--- src/rtl/scp_079.sv ---
// ---------------------------------------------------------------------------
// scp_079 -- containment-monitor FSM.
//
// Once per clock the block samples a one-hot condition (green/yellow/red).
// From that it tracks six phases: nominal, attack, two levels of escalating
// trouble, lockdown and recovery. It reports the phase code, how long it has
// been in that phase, three alarm levels and a flag for a malformed input.
//
// Ports
//   i_clock      in   1  system clock, rising-edge active
//   i_reset_n    in   1  asynchronous, active-low reset
//   i_green      in   1  condition nominal
//   i_yellow     in   1  condition degraded
//   i_red        in   1  condition critical
//   o_state      out  3  current state code (OK=0 .. RECOVER=5)
//   o_timer      out  6  cycles in current state (LOCKDOWN: consecutive greens)
//   o_a1         out  1  alarm level 1 (TROUBLE_A1, TROUBLE_A2, LOCKDOWN)
//   o_a2         out  1  alarm level 2 (TROUBLE_A2, LOCKDOWN)
//   o_a3         out  1  alarm level 3 (LOCKDOWN)
//   o_cheat_out  out  1  invalid condition sampled on the last edge
// ---------------------------------------------------------------------------
module scp_079 #(
  parameter int T_OK     = 20,
  parameter int T_ATTACK = 10,
  parameter int T_A1     = 30,
  parameter int T_A2     = 60,
  parameter int T_LOCK   = 10,
  parameter int T_REC    = 5
) (
  input  logic       i_clock,
  input  logic       i_reset_n,
  input  logic       i_green,
  input  logic       i_yellow,
  input  logic       i_red,
  output logic [2:0] o_state,
  output logic [5:0] o_timer,
  output logic       o_a1,
  output logic       o_a2,
  output logic       o_a3,
  output logic       o_cheat_out
);

  localparam logic [2:0] S_OK     = 3'd0;
  localparam logic [2:0] S_ATTACK = 3'd1;
  localparam logic [2:0] S_A1     = 3'd2;
  localparam logic [2:0] S_A2     = 3'd3;
  localparam logic [2:0] S_LOCK   = 3'd4;
  localparam logic [2:0] S_REC    = 3'd5;

  // Timer values on which the leaving transition fires (T-1, all T in 1..64).
  localparam logic [5:0] L_OK     = 6'(T_OK - 1);
  localparam logic [5:0] L_ATTACK = 6'(T_ATTACK - 1);
  localparam logic [5:0] L_A1     = 6'(T_A1 - 1);
  localparam logic [5:0] L_A2     = 6'(T_A2 - 1);
  localparam logic [5:0] L_LOCK   = 6'(T_LOCK - 1);
  localparam logic [5:0] L_REC    = 6'(T_REC - 1);

  logic [2:0] r_state;
  logic [5:0] r_timer;
  logic       r_cheat;
  logic [2:0] w_state_next;
  logic [5:0] w_timer_next;
  logic       w_valid;

  // Exactly one condition line high; anything else freezes the FSM.
  assign w_valid = ({i_green, i_yellow, i_red} == 3'b100) ||
                   ({i_green, i_yellow, i_red} == 3'b010) ||
                   ({i_green, i_yellow, i_red} == 3'b001);

  // State register.
  always_ff @(posedge i_clock or negedge i_reset_n) begin
    if (!i_reset_n) begin
      r_state <= S_OK;
      r_timer <= 6'd0;
      r_cheat <= 1'b0;
    end else begin
      r_state <= w_state_next;
      r_timer <= w_timer_next;
      r_cheat <= !w_valid;
    end
  end

  // Next-state and timer logic.
  always_comb begin
    w_state_next = r_state;
    w_timer_next = r_timer;
    if (r_state > S_REC) begin
      // Unused codes recover unconditionally, even on an invalid sample.
      w_state_next = S_OK;
      w_timer_next = 6'd0;
    end else if (w_valid) begin
      // With a valid sample, "not red and not yellow" means green.
      case (r_state)
        S_OK: begin
          if (i_red)                  w_state_next = S_LOCK;
          else if (i_yellow)          w_state_next = S_A1;
          else if (r_timer == L_OK)   w_state_next = S_ATTACK;
        end
        S_ATTACK: begin
          if (i_red)                    w_state_next = S_LOCK;
          else if (i_yellow)            w_state_next = S_A1;
          else if (r_timer == L_ATTACK) w_state_next = S_OK;
        end
        S_A1: begin
          if (i_red)                  w_state_next = S_LOCK;
          else if (i_green)           w_state_next = S_REC;
          else if (r_timer == L_A1)   w_state_next = S_A2;
        end
        S_A2: begin
          if (i_red)                  w_state_next = S_LOCK;
          else if (i_green)           w_state_next = S_REC;
          else if (r_timer == L_A2)   w_state_next = S_LOCK;
        end
        S_LOCK: begin
          if (i_green && (r_timer == L_LOCK)) w_state_next = S_REC;
        end
        S_REC: begin
          if (i_red)                  w_state_next = S_LOCK;
          else if (i_yellow)          w_state_next = S_A1;
          else if (r_timer == L_REC)  w_state_next = S_OK;
        end
        default: w_state_next = S_OK;
      endcase

      if (w_state_next != r_state)
        w_timer_next = 6'd0;
      else if ((r_state == S_LOCK) && !i_green)
        w_timer_next = 6'd0;          // lockdown counts consecutive greens only
      else if (r_timer != 6'd63)
        w_timer_next = r_timer + 6'd1;
    end
  end

  // Moore outputs decoded from the registered state.
  always_comb begin
    o_a1 = 1'b0;
    o_a2 = 1'b0;
    o_a3 = 1'b0;
    case (r_state)
      S_A1:    o_a1 = 1'b1;
      S_A2:    begin o_a1 = 1'b1; o_a2 = 1'b1; end
      S_LOCK:  begin o_a1 = 1'b1; o_a2 = 1'b1; o_a3 = 1'b1; end
      default: ;
    endcase
  end

  assign o_state     = r_state;
  assign o_timer     = r_timer;
  assign o_cheat_out = r_cheat;

endmodule

--- config.mk ---
export PLATFORM = asap7
export DESIGN_NAME = scp_079
export DESIGN_NICKNAME = d
export VERILOG_FILES = /design/src/rtl/scp_079.sv
export SDC_FILE = /design/constraint.sdc
export NUM_CORES = 1
export LEC_CHECK = 0
export BUFFER_PORTS_ARGS = -buffer_cell BUFx2_ASAP7_75t_R
export CAP_MARGIN = 0
export CORE_ASPECT_RATIO = 0.75
export CORE_UTILIZATION = 30
export CORNER = BC
export DETAILED_ROUTE_END_ITERATION = 8
export GPL_TIMING_DRIVEN = 1
export PLACE_DENSITY = 0.51
export SYNTH_ARGS = -nofsm -noshare
export SYNTH_HDL_FRONTEND = slang
export SYNTH_SLANG_ARGS = --single-unit
--- constraint.sdc ---
# times in ps, capacitances in fF
create_clock -name i_clock -period 300 [get_ports i_clock]
set_input_delay 0 -clock i_clock [delete_from_list [all_inputs] [get_ports i_clock]]
set_output_delay 0 -clock i_clock [all_outputs]
set_load 1 [all_outputs]
== Yosys cells after proc, flatten, opt, wreduce, memory -nomap -nowiden ==
Index checks and enable logic that the tools add are counted.

* Register bits after elaboration: 10
* Bits of input ports: 5
* Output and inout bits: 13
* Word-level logic and storage cells: 61

* Add/subtract/negate cells: 1
* $lt $le $gt $ge: 1
* Eq/ne operators: 15
* Multiplexer cells: 29
* Reductions and logical operators: 12

{| class="wikitable"
|+ Operators by type and width
! operator !! number
|-
| 3-bit 2-to-1 mux || 20
|-
| 6-bit 2-to-1 mux || 5
|-
| 3-bit one-hot mux with 6 select lines || 1
|-
| 6-bit by 5-bit equality test with 1-bit output (second input constant) || 2
|-
| 3-bit by 2-bit equality test with 1-bit output (second input constant) || 3
|-
| 3-bit equality test (second input constant) || 3
|-
| 6-bit by 1-bit adder with 6-bit output (second input constant) || 1
|-
| 3-bit by 1-bit equality test with 1-bit output (second input constant) || 2
|-
| 6-bit by 3-bit equality test with 1-bit output (second input constant) || 1
|-
| 6-bit by 4-bit equality test with 1-bit output (second input constant) || 1
|-
| 6-bit equality test (second input constant) || 1
|-
| 6-bit != test (second input constant) || 1
|-
| 4-bit nonzero test || 1
|-
| 3-bit > comparator (second input constant) || 1
|-
| 3-bit zero test || 1
|-
| 1-bit 2-to-1 mux || 3
|-
| 3-bit != test || 1
|-
| 3-bit OR reduction || 1
|-
| 1-bit logical AND || 2
|-
| 1-bit zero test || 2
|-
| 1-bit logical OR || 2
|-
| 2-bit AND reduction || 1
|-
| 2-bit nonzero test || 1
|-
| 2-bit OR reduction || 1
|}

== Longest topological paths before layout ==
Gate-level depths: netlist of the first run.

* Depth after elaboration: 11
* Mapped depth: 9
* Gate-level depth less buffers: 7

== Worst setup path after synthesis of the first run ==
OpenSTA, ideal clock, no wires.

* Path kind: register to register
* Start point: reg r_timer[4] (netlist: o_timer[4])
* End point: reg r_timer[0] (netlist: o_timer[0])
* Library setup time: 15.1 ps
* Arrival: 206.9 ps
* Data required time: 284.9 ps
* Setup slack: 78.0 ps
* Stages on the path, launching flop included: 10
* Path buffers: 2
* Period minus slack after synthesis: 222.0 ps
* Cells stage by stage: DFFASRHQNx1 -> BUFx6f -> OR4x1 -> OA211x2 -> OR3x1 -> AND4x1 -> OR3x1 -> BUFx6f -> OR3x1 -> OAI21x1

* Word-level cells in the longest chain between the ends: 11
* Elaborated cells between the ends (all ways): 32
* Classes of those cells: eq/ne: 7; mux: 22; reduce/logical: 3

{| class="wikitable"
|+ RTL lines
! element !! RTL line !! text
|-
| start: declaration || 59 || <nowiki>logic [5:0] r_timer;</nowiki>
|-
| start signal: assignment || 78 || <nowiki>r_timer <= w_timer_next;</nowiki>
|-
| 6-bit by 3-bit equality test with 1-bit output, or another cell as far along || 120 || <nowiki>else if (r_timer == L_REC) w_state_next = S_OK;</nowiki>
|-
| 3-bit 2-to-1 mux (on tied branches) (3 in a row) || - ||
|-
| 3-bit one-hot mux with 6 select lines || 93 || <nowiki>case (r_state)</nowiki>
|-
| 3-bit 2-to-1 mux || 91 || <nowiki>end else if (w_valid) begin</nowiki>
|-
| 3-bit 2-to-1 mux || 87 || <nowiki>if (r_state > S_REC) begin</nowiki>
|-
| 3-bit != test || 125 || <nowiki>if (w_state_next != r_state)</nowiki>
|-
| 6-bit 2-to-1 mux || 125 ||
|-
| 6-bit 2-to-1 mux || 91 ||
|-
| 6-bit 2-to-1 mux || 87 ||
|}

Several ways; a longest one is shown, not always the timed one. The select of a mux whose other input is x is not followed.
A chain may end at the register's enable or synchronous reset.

== Worst setup path after layout of the first run ==
* Start point: reg r_timer[5] (netlist: o_timer[5])
* End point: reg r_timer[0] (netlist: o_timer[0])

Same word-level chain as after synthesis.

==> flow_metrics.py, run 1 <==
metrics = {
    "outcome": {
        "status": "completed",
    },
    "timing": {
        "worst_pin_slew_ps": 73.6,
        "rsz0062_at_grt": "no",
        "fin_crit_sh_pct": 84.8,
        "whs_ps": 3.39,
        "final_hold_viol_count": 0,
        "setup_viol": 0,
        "slew_headroom_pct": 77.0,
        "slew_violations": 0,
        "tns_ps": 0,
        "fmax_ghz": 3.93,
        "fin_skew_ps": 1.92,
        "fin_ws_ps": 45.7,
        "period_minus_slack_ps": 254,
    },
    "cts": {
        "clkSinkCount": 10,
        "clk_latency_ps": 29,
        "cts_hold_buf": 3,
        "cts_buffer_depth": 2,
        "path_clk_slew_ps": 15,
        "post-cts-setup-buffers": 0,
        "cts_htree_levels": 1,
        "clk_root_buffer_cell": "BUFx2",
        "cts_buffers": 3,
        "cts_tree": "built",
        "cts_resized": 0,
    },
    "min_path": {
        "min_path_type": "input pin to async pin",
    },
    "finish": {
        "nets": 157,
        "area_growth_pct": 14.8,
        "fill_cells": 273,
        "antenna_cells": 0,
        "seq_area_um2": 3.79,
        "multi_input_area_um2": 9.81,
        "fin_area_um2": 18.3,
        "fin_util_pct": 35.2,
        "finalNonFillerCells": 197,
        "drive_gt1_share_pct": 38.4,
    },
    "placed_design": {
        "place_inst": 190,
        "dp_hpwl_um": 258,
        "pre_cts_ws_ps": 48.5,
        "io_buffers": 17,
        "placed_area_um2": 17.7,
        "place.gp.congestion": 0.473,
    },
    "logic_synthesis": {
        "synth_ff_type": "DFFASRHQNx1",
        "synth.distinct_cells": 34,
        "synthArstFlopShare_pct": 100,
        "synth_area_per_cell_um2": 0.126,
        "yosys-top-cells-area": "DFFASRHQNx1, BUFx6f, OA31x2, NAND2x1, AO21x1",
        "ys_seq_elements": 10,
        "synth_common_cells": "DFFASRHQNx1, INVx1, NAND2x1",
        "yosys_warnings": 1,
        "yosysTopAreaCell": "DFFASRHQNx1",
        "synth_cells": 126,
        "synth_top_area_share_pct": 23.8,
        "syn_area_um2": 15.9,
        "ys_seq_area_share_pct": 23.8,
    },
    "setup_path": {
        "slowest_stage": "DFFASRHQNx1",
        "crit_top_cell": "OR3x1",
        "path_delay_family": "simple AND/OR/NAND/NOR gates",
        "path_cells": "NAND3x1 > OR4x1 > AO22x1 > OA31x2 > OR3x1 > OR3x1 > OAI21x1",
        "arrival_ps": 271,
        "worst_path_largest_cell_delay_ps": 70,
        "required_ps": 317,
        "end_kind": "flop",
        "cp_max_fo": 10,
        "worstSetupPathType": "flop to flop",
        "crit_path_start_kind": "flop",
        "critPathBufInv": 0,
    },
    "floorplanning": {
        "ios": 18,
        "die_x_um": 10.4,
        "core_um2": 52.0,
        "die_h_um": 8.31,
        "start_util_pct": 30.7,
        "die_area_um2": 86.6,
        "rows": 23,
    },
    "route": {
        "antenna_left": 0,
        "viasPerCell": 6.31,
        "drc": 0,
        "vias": 1244,
        "drt-initial-drc-count": 30,
        "wl_per_cell_um": 1.64,
        "routed_wl_um": 324,
        "first_pass_iters": 2,
    },
    "global_route": {
        "grt_use_total_pct": 4.85,
        "grt.overflow.total": 0,
        "grt_max_degree": 12,
        "grt_pass1_vias": 1173,
        "grt_pass1_wl_um": 547,
    },
    "flow_run": {
        "drv_cap": 0,
    },
    "pwr": {
        "p_leak_nw": 9.68,
        "p_per_area_nw_per_um2": 16100,
        "irDropWorstVdd_mv": 2.73,
        "power_uw": 294,
    },
}
## logic make-up (layout without fill, tap and decap cells)
family | Yosys count | after routing | share of synthesized area (%)
compound gates | 36 | 36 | 28.0
xor+xnor | 1 | 1 | 1.01
other cells | 1 | 10 | 0.274
buf+inv | 26 | 42 | 14.4
simple gates | 52 | 52 | 32.6
flops | 10 | 10 | 23.8
## sequential cells by signal (all words and copies together) (netlist names)
name         count
o_cheat_out      1
o_state          3
o_timer          6
## power breakdown
group          internal [mW]  switching [mW]
registers             0.0507          0.0216
clock network         0.0283          0.0177
logic                 0.0792          0.0964
total                  0.158           0.136
## tightest hold or removal path: stages
cell	delay, ps
BUFx2	10
BUFx2	11
BUFx2	11
BUFx2	23
## final cells by class
class	count	share of cell area [%]
Tap cell	46	7.33
Sequential cell	10	20.7
Inverter	15	4.38
Timing Repair Buffer	23	9.40
Clock buffer	4	2.15
Tie cell	10	2.39
Multi-Input combinational cell	89	53.6
## layout by cell type, fill, tap and decap left out, drive strengths merged, types with 2 or more instances in the layout
cell type   n
OAI21       5
NOR2        5
AOI22       3
DFFASRHQN  10
AO21        8
NAND3       2
INV        15
NAND2       9
OA31        4
OR3        10
BUF        27
AND3        6
AO32        2
AO22        3
AND4        4
OA211       3
AND2        6
OR2         4
OR4         3
AOI21       5
OA21        3
AND5        2
TIEHI      10
## final timing paths
path                                 start          end  slack [ps]  cells past startpoint
worst min-delay path             i_reset_n   o_timer[1]           3                      4
worst min register to register  o_timer[0]   o_timer[0]          57                      1
max in group asynchronous        i_reset_n  o_cheat_out         285                      4
worst max register to register  o_timer[5]   o_timer[0]          46                      7
min in group i_clock               i_green   o_state[1]          13                      4
worst max-delay path            o_timer[5]   o_timer[0]          46                      7
## routing by layer
layer | wire length, um | GRT usage [%] | share of wire [%] | vias to the layer above
M1 | - | - | - | 482
M4 | 22 | 1.02 | 6.8 | 16
M7 | 0 | 0 | 0 | -
M6 | 0 | 0 | 0 | 0
M2 | 136 | 11.3 | 42 | 688
M3 | 151 | 9.25 | 47 | 58
M5 | 14 | 2.11 | 4.3 | 0
Power figures use the tool's default switching activity.
==> inputs of run 2 (changes only) <==
==> constraint.sdc (replaced) <==
# times in ps, capacitances in fF
create_clock -name i_clock -period 260 [get_ports i_clock]
set_input_delay 0 -clock i_clock [delete_from_list [all_inputs] [get_ports i_clock]]
set_output_delay 0 -clock i_clock [all_outputs]
set_load 1 [all_outputs]
==> run 2 against run 1 <==
  * Via count rose by 1.3%
  * Non-clock buffer count is 5 higher
  * First-iteration DRC count shrank 6.7%
  * Critical endpoint unchanged
  * Final area grew 1.4%
  * Wire length decreased by 0.31%
  * Largest power group unchanged
  * Critical path type unchanged
  * Fmax is 2.8% higher
  * Largest cell class unchanged
==> flow_metrics.py, run 2 (same netlist as run 1, synthesis figures left out) <==
metrics = {
    "cts": {
        "clk_latency_ps": 29,
        "clkSinkCount": 10,
        "path_clk_slew_ps": 14,
        "cts_resized": 0,
        "cts_buffer_depth": 2,
        "post-cts-setup-buffers": 0,
        "cts_buffers": 3,
        "cts_tree": "built",
        "cts_htree_levels": 1,
        "clk_root_buffer_cell": "BUFx2",
    },
    "timing": {
        "final_hold_viol_count": 0,
        "fin_skew_ps": 1.74,
        "slew_violations": 0,
        "tns_ps": 0,
        "slew_headroom_pct": 80.1,
        "fmax_ghz": 4.04,
        "rsz0062_at_grt": "no",
        "setup_viol": 0,
        "period_minus_slack_ps": 247,
        "worst_pin_slew_ps": 63.8,
        "fin_crit_sh_pct": 95.2,
    },
    "global_route": {
        "grt.overflow.total": 0,
        "grt_pass1_vias": 1132,
        "grt_use_total_pct": 4.67,
        "grt_pass1_wl_um": 524,
        "grt_max_degree": 11,
    },
    "setup_path": {
        "crit_top_cell": "OR3x1",
        "cp_max_fo": 9,
        "worst_path_largest_cell_delay_ps": 67,
        "regToRegSetupSlack_ps": 13,
        "worst_r2r_path_depth": 7,
        "slowest_stage": "DFFASRHQNx1",
        "arrival_ps": 263,
        "crit_path_start_kind": "flop",
        "required_ps": 276,
        "worstSetupPathType": "flop to flop",
        "r2r-start": "o_timer[4]",
        "end_kind": "flop",
        "path_cells": "OR4x1 > OA211x2 > OR3x1 > AND4x1 > OR3x1 > OR3x1 > OAI21x1",
        "rr_endpoint": "o_timer[0]",
    },
    "placed_design": {
        "placed_area_um2": 18.1,
        "place.gp.congestion": 0.490,
        "io_buffers": 17,
        "dp_hpwl_um": 260,
    },
    "finish": {
        "drive_gt1_share_pct": 40.0,
        "area_growth_pct": 16.5,
        "nets": 162,
        "final_cell_mix": "BUFx2, INVx1, DFFASRHQNx1, TIEHIx1, NAND2x1",
        "fin_area_um2": 18.6,
        "final_common_cell": "BUFx2",
        "antenna_cells": 0,
        "largest_reg_flops": 6,
        "fill_cells": 260,
    },
    "pwr": {
        "irDropWorstVdd_mv": 3.48,
        "p_leak_nw": 10.1,
        "p_per_area_nw_per_um2": 17800,
    },
    "route": {
        "routed_wl_um": 323,
        "viasPerCell": 6.27,
        "antenna_left": 0,
        "wl_per_cell_um": 1.61,
        "drt-initial-drc-count": 28,
        "first_pass_iters": 3,
        "drc": 0,
        "vias": 1260,
    },
    "floorplanning": {
        "start_util_pct": 30.7,
        "core_um2": 52.0,
        "die_x_um": 10.4,
        "die_area_um2": 86.6,
        "ios": 18,
        "rows": 23,
        "die_h_um": 8.31,
    },
    "min_path": {
        "min_path_type": "input pin to async pin",
    },
    "outcome": {
        "status": "completed",
    },
    "flow_run": {
        "drv_cap": 0,
    },
}
==> run 2: changes by cell type in the layout (fill, tap and decap cells not counted) <==
cell and change:
BUFx3 +5, BUFx8 -1
==> run 2: worst max-delay path by stage <==
stage / startpoint / endpoint / cells past startpoint
floorplan: o_timer[4] / o_timer[0] / 9
global placement: o_timer[4] / o_timer[0] / 7
detailed placement: o_timer[3] / o_timer[0] / 7
CTS: o_timer[4] / o_timer[0] / 7
global route: o_timer[3] / o_timer[0] / 7
finish: o_timer[4] / o_timer[0] / 7
==> run 2: area by class of cell <==
cell class	count	area, um^2	area share [%]
Inverter	15	0.802	4.32
Tap cell	46	1.34	7.23
Timing Repair Buffer	28	2.16	11.6
Sequential cell	10	3.79	20.4
Multi-Input combinational cell	89	9.81	52.9
Tie cell	10	0.437	2.36
Clock buffer	3	0.219	1.18
==> run 2: per-stage QoR <==
stage	setup WS [ps]	util, %	std cells	total power, mW	hold WS, ps
after CTS	13.6	35.7	201	0.333	4.62
after detailed placement	14.8	34.9	195	0.297	4.79
final	12.6	35.7	201	0.331	4.35
after floorplan	38.0	-	135	0.269	-16.9
after global placement	14.2	34.9	195	0.299	4.78
after global routing	6.93	35.7	201	0.345	5.84
==> run 2: what timing repair did <==
action                     4_1_cts  5_1_grt
hold endpoints to repair        10        0
setup endpoints to repair        0        0
hold buffers                     3        0
==> run 2: per-layer routing <==
metal,track usage (%),routed length [um],vias to the layer above
M1,-,-,491
M2,11.2,139,699
M3,8.32,145,55
M4,1.07,23,15
M5,2.31,15,0
M6,0,0,0
M7,0,0,-
==> run 2: worst max-delay path, delay by kind of cell, from the launching register on <==
family	cells	cell delay, ps
flip-flops	1	67
AO/OA/AOI/OAI	2	31
AND/OR/NAND/NOR	5	134
==> run 2: report_power, final <==
group          switching [mW]  internal [mW]  total (mW)
registers              0.0205         0.0585      0.0791
logic                   0.117          0.101       0.217
clock network          0.0189         0.0155      0.0345
==> inputs of run 3 (changes only) <==
==> constraint.sdc (replaced) <==
# times in ps, capacitances in fF
create_clock -name i_clock -period 240 [get_ports i_clock]
set_input_delay 0 -clock i_clock [delete_from_list [all_inputs] [get_ports i_clock]]
set_output_delay 0 -clock i_clock [all_outputs]
set_load 1 [all_outputs]
==> run 3 against run 2 <==
  * Sequential power up 5.6%
  * First-iteration DRC count is 46% higher
  * Global-route usage is 0.29 points higher
  * Combinational power is 17% higher
  * Via count rose by 2.8%
  * Final area up 5.9%
  * Worst hold slack worse by 1.5 ps
  * Worst setup slack got worse by 5.4 ps
  * Non-clock buffer count rose by 9
  * Power up 20%
  * Critical endpoint unchanged
  * Largest cell class unchanged
  * Largest power group unchanged
==> flow_metrics.py, run 3 (same netlist as run 1, synthesis figures left out) <==
metrics = {
    "finish": {
        "nets": 171,
        "fin_util_pct": 37.8,
        "largest_reg_flops": 6,
        "drive_gt1_share_pct": 44.2,
        "fill_cells": 268,
        "final_common_cell": "BUFx2",
        "area_growth_pct": 23.3,
        "finalNonFillerCells": 211,
        "antenna_cells": 0,
        "final_cell_mix": "BUFx2, BUFx3, INVx1, DFFASRHQNx1, TIEHIx1",
    },
    "cts": {
        "clk_root_buffer_cell": "BUFx2",
        "clkSinkCount": 10,
        "cts_htree_levels": 1,
        "clk_latency_ps": 30,
        "cts_tree": "built",
        "cts_buffers": 3,
        "path_clk_slew_ps": 16,
        "cts_buffer_depth": 2,
    },
    "route": {
        "routed_wl_um": 334,
        "wl_m2_um": 140,
        "first_pass_iters": 2,
        "antenna_left": 0,
        "viasPerCell": 6.14,
        "vias": 1295,
        "dr_wl_m3_um": 156,
        "wl_per_cell_um": 1.58,
        "drc": 0,
        "drt-initial-drc-count": 41,
        "dr_wl_m4_um": 25,
    },
    "flow_run": {
        "drv_cap": 0,
    },
    "floorplanning": {
        "start_util_pct": 30.7,
        "die_h_um": 8.31,
        "die_x_um": 10.4,
        "die_area_um2": 86.6,
        "core_um2": 52.0,
        "rows": 23,
        "ios": 18,
    },
    "pwr": {
        "p_sw_uw": 175,
        "clkPwrFrac_pct": 15.0,
        "p_leak_nw": 11.7,
        "p_per_area_nw_per_um2": 20100,
        "irDropWorstVdd_mv": 3.49,
        "power_uw": 396,
        "power.share.switching_pct": 44.3,
        "p_comb_share_pct": 63.9,
        "internal-power_uw": 220,
        "p_seq_share_pct": 21.1,
    },
    "setup_path": {
        "end_kind": "flop",
        "worst_path_largest_cell_delay_ps": 57,
        "worst_r2r_path_depth": 8,
        "required_ps": 258,
        "crit_path_start_kind": "flop",
        "worstSetupPathType": "flop to flop",
        "cp_max_fo": 7,
        "path_cells": "BUFx3 > NOR2x1 > AND5x1 > NOR3x1 > OA31x2 > OR3x2 > OR3x1 > OAI21x1",
        "slowest_stage": "DFFASRHQNx1",
        "arrival_ps": 251,
    },
    "timing": {
        "fmax_ghz": 4.30,
        "fin_ws_ps": 7.23,
        "rsz0062_at_grt": "no",
        "fin_crit_sh_pct": 97.0,
        "tns_ps": 0,
        "worst_pin_slew_ps": 52.7,
        "final_hold_viol_count": 0,
        "setup_viol": 0,
        "slew_headroom_pct": 83.5,
        "fin_skew_ps": 1.88,
        "slew_violations": 0,
        "period_minus_slack_ps": 233,
    },
    "global_route": {
        "grt_max_degree": 11,
        "grt.overflow.total": 0,
        "grt_pass1_wl_um": 551,
        "grt_use_total_pct": 4.97,
        "grt_pass1_vias": 1188,
    },
    "min_path": {
        "min_path_type": "input pin to async pin",
    },
    "placed_design": {
        "pre_cts_ws_ps": 1.23,
        "dp_hpwl_um": 277,
        "io_buffers": 17,
        "place.gp.congestion": 0.475,
        "place_inst": 202,
    },
    "outcome": {
        "status": "completed",
    },
}
run 3: cell count changes in the layout (fill, tap and decap cells not counted), sizes merged:
cell,delta
BUF,+10
run 3: timing repair:
action	4_1_cts	5_1_grt
resized for setup	0	1
hold endpoints to repair	10	0
setup buffers	2	0
hold buffers	3	0
gates cloned	0	0
setup endpoints to repair	1	3
run 3: stage by stage:
stage | cell area (um^2) | hold slack (ps)
4_1_cts | 19.6 | 2.97
2_1_floorplan | 16.3 | -16.9
3_5_place_dp | 18.9 | 4.64
5_1_grt | 19.7 | 3.02
6_report | 19.7 | 2.83
3_3_place_gp | 18.9 | 4.57
run 3: metal layers:
layer / up-vias / track usage, % / share of wire [%]
M1: 510 / - / -
M2: 708 / 11.6 / 42
M3: 61 / 9.36 / 47
M4: 16 / 1.25 / 7.5
M5: 0 / 2.06 / 3.6
M6: 0 / 0 / 0
M7: - / 0 / 0
run 3: final timing paths:
kind                          endpoint       start  slack (ps)
setup / recovery            o_timer[0]  o_timer[5]           7
hold / removal              o_timer[0]   i_reset_n           3
setup reg to reg            o_timer[0]  o_timer[5]           7
hold reg to reg             o_state[0]  o_state[0]          61
max in group asynchronous  o_cheat_out   i_reset_n         225
min in group i_clock        o_state[1]     i_green          10
run 3: power by group through the flow:
stage,clock network (mW),logic [mW],registers (mW)
floorplan,0,0.222,0.0699
global placement,0,0.252,0.0850
detailed placement,0,0.252,0.0846
CTS,0.0596,0.253,0.0835
global route,0.0614,0.264,0.0849
finish,0.0594,0.253,0.0835
run 3: critical path, delay by kind of cell (launching register included):
kind	cells	cell delay, ps
buffers and inverters	1	24
DFF	1	57
and+or+nand+nor	5	114
AOI/OAI and AO/OA	2	24
run 3: final cells by class:
class / count / area (um^2) / area share [%]
Clock buffer: 4 / 0.394 / 2.00
Inverter: 15 / 0.802 / 4.08
Multi-Input combinational cell: 89 / 9.83 / 50.0
Sequential cell: 10 / 3.79 / 19.3
Tap cell: 46 / 1.34 / 6.82
Tie cell: 10 / 0.437 / 2.23
Timing Repair Buffer: 37 / 3.06 / 15.6
